===== src/rtl/core_run_ctrl.sv =====
// Run controller for a test core: holds the core in reset, runs it until a tohost
// write or the watchdog fires, and keeps registered result flags and statistics.
module core_run_ctrl #(
   parameter int unsigned      WIDTH           = 32,
   parameter int unsigned      RST_HOLD_CYCLES = 1,
   parameter int unsigned      TIMEOUT_CYCLES  = 300,
   parameter logic [WIDTH-1:0] TOHOST_ADDR     = WIDTH'(32'h0000_1000)
) (
   input  logic             clk,
   input  logic             rst,
   input  logic             start,
   input  logic             instr_retire,
   input  logic             dmem_we,
   input  logic [WIDTH-1:0] dmem_addr,
   input  logic [WIDTH-1:0] dmem_wdata,
   output logic             core_rst,
   output logic             running,
   output logic             done,
   output logic             pass,
   output logic             fail,
   output logic             timeout,
   output logic [WIDTH-1:0] cycle_count,
   output logic [WIDTH-1:0] instret_count,
   output logic [WIDTH-1:0] exit_code
);

   localparam int unsigned      HW        = (RST_HOLD_CYCLES > 1) ? $clog2(RST_HOLD_CYCLES) : 1;
   localparam logic [HW-1:0]    HOLD_LAST = HW'(RST_HOLD_CYCLES - 32'd1);
   localparam logic             TMO_EN    = (TIMEOUT_CYCLES != 32'd0);
   localparam logic [WIDTH-1:0] TO_LAST   = WIDTH'(TIMEOUT_CYCLES - 32'd1);
   localparam logic [WIDTH-1:0] ONE       = WIDTH'(1'b1);
   localparam logic [WIDTH-1:0] MAXV      = {WIDTH{1'b1}};

   typedef enum logic [1:0] {
      IDLE       = 2'd0,
      RESET_HOLD = 2'd1,
      RUN        = 2'd2,
      DONE       = 2'd3
   } state_t;

   state_t           state_r, next_s;
   logic [HW-1:0]    hold_r;
   logic             core_rst_r, running_r, done_r, pass_r, fail_r, timeout_r;
   logic [WIDTH-1:0] cycle_count_r, instret_count_r, exit_code_r;
   logic             tohost_s, tmo_s, enter_hold_s;

   // A tohost write wins over a coincident watchdog expiry
   assign tohost_s     = (state_r == RUN) && dmem_we && (dmem_addr == TOHOST_ADDR);
   assign tmo_s        = TMO_EN && (state_r == RUN) && !tohost_s && (cycle_count_r == TO_LAST);
   assign enter_hold_s = (next_s == RESET_HOLD) && (state_r != RESET_HOLD);

   // Next-state decode
   always_comb begin
      next_s = state_r;
      case (state_r)
         IDLE: begin
            if (start) next_s = RESET_HOLD;
            else       next_s = IDLE;
         end
         RESET_HOLD: begin
            if (hold_r == HOLD_LAST) next_s = RUN;
            else                     next_s = RESET_HOLD;
         end
         RUN: begin
            if (tohost_s || tmo_s) next_s = DONE;
            else                   next_s = RUN;
         end
         DONE: begin
            if (start) next_s = RESET_HOLD;
            else       next_s = DONE;
         end
         default: next_s = IDLE;
      endcase
   end

   // State, hold counter, decoded outputs and run statistics
   always_ff @(posedge clk or posedge rst) begin
      if (rst) begin
         state_r         <= IDLE;
         hold_r          <= {HW{1'b0}};
         core_rst_r      <= 1'b1;
         running_r       <= 1'b0;
         done_r          <= 1'b0;
         pass_r          <= 1'b0;
         fail_r          <= 1'b0;
         timeout_r       <= 1'b0;
         cycle_count_r   <= {WIDTH{1'b0}};
         instret_count_r <= {WIDTH{1'b0}};
         exit_code_r     <= {WIDTH{1'b0}};
      end else begin
         state_r    <= next_s;
         core_rst_r <= (next_s != RUN);
         running_r  <= (next_s == RUN);
         done_r     <= (next_s == DONE);
         hold_r     <= ((state_r == RESET_HOLD) && (next_s == RESET_HOLD)) ?
                       hold_r + HW'(1'b1) : {HW{1'b0}};
         if (enter_hold_s) begin
            pass_r          <= 1'b0;
            fail_r          <= 1'b0;
            timeout_r       <= 1'b0;
            cycle_count_r   <= {WIDTH{1'b0}};
            instret_count_r <= {WIDTH{1'b0}};
            exit_code_r     <= {WIDTH{1'b0}};
         end else if (state_r == RUN) begin
            if (cycle_count_r != MAXV)
               cycle_count_r <= cycle_count_r + ONE;
            if (instr_retire && (instret_count_r != MAXV))
               instret_count_r <= instret_count_r + ONE;
            if (tohost_s) begin
               exit_code_r <= dmem_wdata;
               pass_r      <= (dmem_wdata == ONE);
               fail_r      <= (dmem_wdata != ONE);
            end else if (tmo_s) begin
               timeout_r <= 1'b1;
               fail_r    <= 1'b1;
            end
         end
      end
   end

   assign core_rst      = core_rst_r;
   assign running       = running_r;
   assign done          = done_r;
   assign pass          = pass_r;
   assign fail          = fail_r;
   assign timeout       = timeout_r;
   assign cycle_count   = cycle_count_r;
   assign instret_count = instret_count_r;
   assign exit_code     = exit_code_r;

endmodule


===== config.mk =====
export PLATFORM = ihp-sg13g2
export DESIGN_NAME = core_run_ctrl
export DESIGN_NICKNAME = d
export VERILOG_FILES = /design/src/rtl/core_run_ctrl.sv
export SDC_FILE = /design/constraint.sdc
export NUM_CORES = 1
export LEC_CHECK = 0
export BUFFER_PORTS_ARGS = -buffer_cell sg13g2_buf_2
export CELL_PAD_IN_SITES_DETAIL_PLACEMENT = 1
export CELL_PAD_IN_SITES_GLOBAL_PLACEMENT = 1
export CORE_MARGIN = 20
export CORE_UTILIZATION = 41
export CTS_CLUSTER_DIAMETER = 30
export DETAILED_ROUTE_END_ITERATION = 10
export PLACE_DENSITY = 0.8
export SYNTH_ARGS = -nofsm -noshare
export SYNTH_HDL_FRONTEND = slang
export SYNTH_SLANG_ARGS = --single-unit

===== constraint.sdc =====
create_clock -name clk -period 3.1 [get_ports clk]
set_input_delay 0.31 -clock clk [delete_from_list [all_inputs] [get_ports clk]]
set_output_delay 0.31 -clock clk [all_outputs]
set_load 0.03 [all_outputs]

==> results list <==
* Result of the run: finished with violations
* Violated checks: max-fanout violations
- In this run the power density over the cells is 299.2 nW/um^2.
* Pins over their fanout limit: 1
- Cell types with the largest area share after synthesis: sg13g2_dfrbpq_1 (52%), sg13g2_a21oi_1 (4.9%), sg13g2_nand2_1 (4.6%)
- The via count of the first global-routing pass came to 5,303.
- The synthesized design spends more area on one cell type than any other, namely sg13g2_dfrbpq_1.
* Y dimension of the die: about 200 microns
- Counting I/O delays and the setup requirement, the final critical path takes roughly 1.9 ns.
- Crit path launch type: register
- Max stage delay cell, worst path: sg13g2_nand4_1
- DRC errors left: 0
- In this run the cell area measured after placement is between 10,000 and 15,000 sq um.
- Width of the chip: between 150 and 200 microns
- DRC marker count from the first detailed-route iteration: 321
- Max stage delay on crit path: 0.39 ns
* Simple-gate share of the synthesized area: around 29%
* Total routing resource utilization after global routing: 8.781%
* Total leakage power: between 600 and 700 nW
- Via count: slightly above 5,000
- Counting flops and latches in the post-synthesis netlist gives 104.
- Routed length per instance: slightly above 30 microns
- Share of post-route cells with drive strength above 1: 24.97%
* Number of antenna violations at the first check in global routing: 0
- ANT cells: 0
* Tot Pwr: about 3.7 mW
- For this block, the routed nets add up to between 20 and 30 mm of wire.
- Total CTS buffers: 17
- In this run the post-CTS setup repair buffer count came out at 0.
- Number of nets in the finished design: 868
* Endpoint required time on the critical path: around 3.3 ns
- Worst R2R Path Depth: 8
* Area taken by flip-flops and latches: between 5000 and 6000 sq um
- Cts-stage hold buffer count: 0
* Fraction of the mapped netlist area in compound gates: under 10%
- Fill cells in the final layout number around 1,600.
* Antenna-violating nets left: 0
- Count of instances resized after the clock tree is built: 0
- Fin crit share: 60.62%
- Layout overhead on the synthesized area: 23.77%
- Hold crit path type: input pin to register
- Max-cap violations in this run came to 0.
- Clock root buffer: sg13g2_buf_8
- Final Hold Viols: 0
* Syn Inst Count: 597
* Clock sinks: 104
- Setup repair after global routing left no endpoint under its margin.
* Endpoint of the most critical register-to-register path: instret_count[19]
- Highest clock rate: 532.1 MHz
- In this run the critical register-to-register path is launched from instret_count[21].
- Signal arrival time at the worst endpoint: between 2 and 2.5 ns
* Maximum root-to-sink buffer count: 2
* Fraction of post-synthesis cell area in the top cell type by area: around half
- IO buf count: 170
- The floorplan step defined a die boundary enclosing around 38,000 sq um.
* Clock insertion delay at the later pin of the skew report: 0.30 ns
- TritonCTS clock tree: done
- Tightest Pin Transition: ~0.45 ns
* Vias per inst: about 6.3
* Slack of the worst reg-to-reg path: 1.22 ns
- Once the floorplan was initialized, standard cells occupied 42.16% of the core.
* Capture endpoint of the worst hold path: exit_code[20]
* Cell with the most instances after synthesis: sg13g2_dfrbpq_1
- After Yosys synthesis, XOR and XNOR cells account for under 10% of the synthesized area.
- Cell types with the highest counts after synthesis: sg13g2_dfrbpq_1 (104), sg13g2_nand2_1 (62), sg13g2_a21oi_1 (53)
- For this run, the number of Yosys warnings is 1.
- Each instance of the synthesized netlist takes up on average 16.55 sq um.
- The H-tree generated during clock tree synthesis spans 4 levels.
- Kind of end point of the critical path: register
* Relative slew slack: 82.07%
- For the final database, setup skew stands at 0.006010 ns.
- Setup violations remaining at the end of the flow were counted as 0.
* Num tapcells: 0
* Post-synth cell types: 34
- Floorplan row count: 40
- In the final layout, the multi-input gates occupy around 4300 sq um.
- Among all flip-flop cells after synthesis, the most frequent one is sg13g2_dfrbpq_1.
- After clock tree synthesis, the clock-pin slew on the worst setup and hold paths is 0.03 ns.
- Mux cell area share after synthesis: 0.7343%
* Fin Setup TNS: 0 ns
* CP Cell Sequence: nand4_1 > nor4_2 > nand4_1 > a21oi_2 > buf_1 > buf_1 > o21ai_1 > o21ai_1
* Worst Hold Path Cells: 3
- Final non-filler cell area: about 12,000 sq um
- The first global-routing pass estimated 38.47 mm of wire.
* Max Fanout on Critical Path: 8
* Worst min-delay path startpoint: dmem_wdata[20]
* First drt pass iteration count: 4
* Sequential-to-total area share from yosys stat: around half
- Number of nets produced by synthesis: ~670
- The mapped netlist covers between 9000 and 10,000 sq um.
- Area of the core: 23,440 sq um
- between 150 and 200 I/O pins were placed.
- Routability-driven placement finished with a final weighted congestion of between 0.5 and 0.6.
* WS Path Type: register to register
* Maximum number of pins on one net before global-route repair: 17
- HPWL Detailed: roughly 20 mm
- Summed over all layers, the global routing overflow is 0.
- Dominant combinational cell family by area after synthesis: simple AND/OR/NAND/NOR gates
- Max-slew violation count: 0
- IR drop worst, VDD: 3.427 mV
## layout make-up
type / instances / area share, %
clock buffer: 17 / 6.126
clock inverter: 8 / 0.3560
inverter: 27 / 1.201
multi-input combinational: 428 / 35.03
sequential: 104 / 41.65
timing repair buffer: 221 / 15.63
## registers in the layout (all words and copies together), names as in the netlist
name / cells
cycle_count: 32
exit_code: 32
instret_count: 32
state_r: 2
core_rst: 1
done: 1
fail: 1
pass: 1
running: 1
timeout: 1
## critical path: cells and delay by family, from the launching register on
| family | cells | cell delay, ns |
|---|---|---|
| DFF | 1 | 0.24 |
| and+or+nand+nor | 3 | 0.84 |
| AOI/OAI and AO/OA | 3 | 0.29 |
| buffers and inverters | 2 | 0.37 |
## worst max-delay path by stage
stage                             end               from
detailed placement  instret_count[19]  instret_count[21]
global placement    instret_count[19]  instret_count[21]
CTS                   cycle_count[11]     cycle_count[2]
finish              instret_count[19]  instret_count[21]
floorplan                    core_rst                rst
global route          cycle_count[11]     cycle_count[2]
## report_power, final
part | total (mW) | internal [mW] | switching, mW
combinational | 0.517 | 0.154 | 0.363
sequential | 1.96 | 1.91 | 0.0499
clock | 1.18 | 0.780 | 0.398
total | 3.66 | 2.85 | 0.811
## per-layer routing
metal | wire length [microns] | vias up | global-route usage [%]
Metal2 | 14650 | 2433 | 24.51
Metal4 | 595 | 2 | 0.1739
Metal5 | 1 | - | 0
Metal1 | - | 2577 | -
Metal3 | 9796 | 92 | 11.93
## placed cells by master, fill, tap and decap left out, drive strengths merged, types with 15 or more instances in the layout
master	synthesis	layout
nor4	30	30
nor2	52	52
nor3	22	22
nand4	27	27
nand2	62	62
nand2b	35	35
o21ai	27	27
dfrbpq	104	104
nand3	28	28
xnor2	23	23
inv	27	35
and4	15	15
buf	38	238
a21oi	54	54
## metrics by stage
stage               setup slack [ns]  std cells  hold slack (ns)  util [%]
floorplan                     0.7937        597           0.3328         -
global placement               1.284        780           0.2909     48.80
detailed placement             1.254        780           0.2997     48.80
CTS                            1.231        805           0.1652     52.18
global route                   1.042        805           0.1672     52.18
finish                         1.221        805           0.1895     52.18
## cell families after synthesis
family                    after synthesis
muxes                                   4
buffers and inverters                  65
DFF                                   104
and+or+nand+nor                       302
xor gates and xnor gates               37
AOI/OAI and AO/OA                      85
No activity file was read; power rests on OpenSTA's default activity.
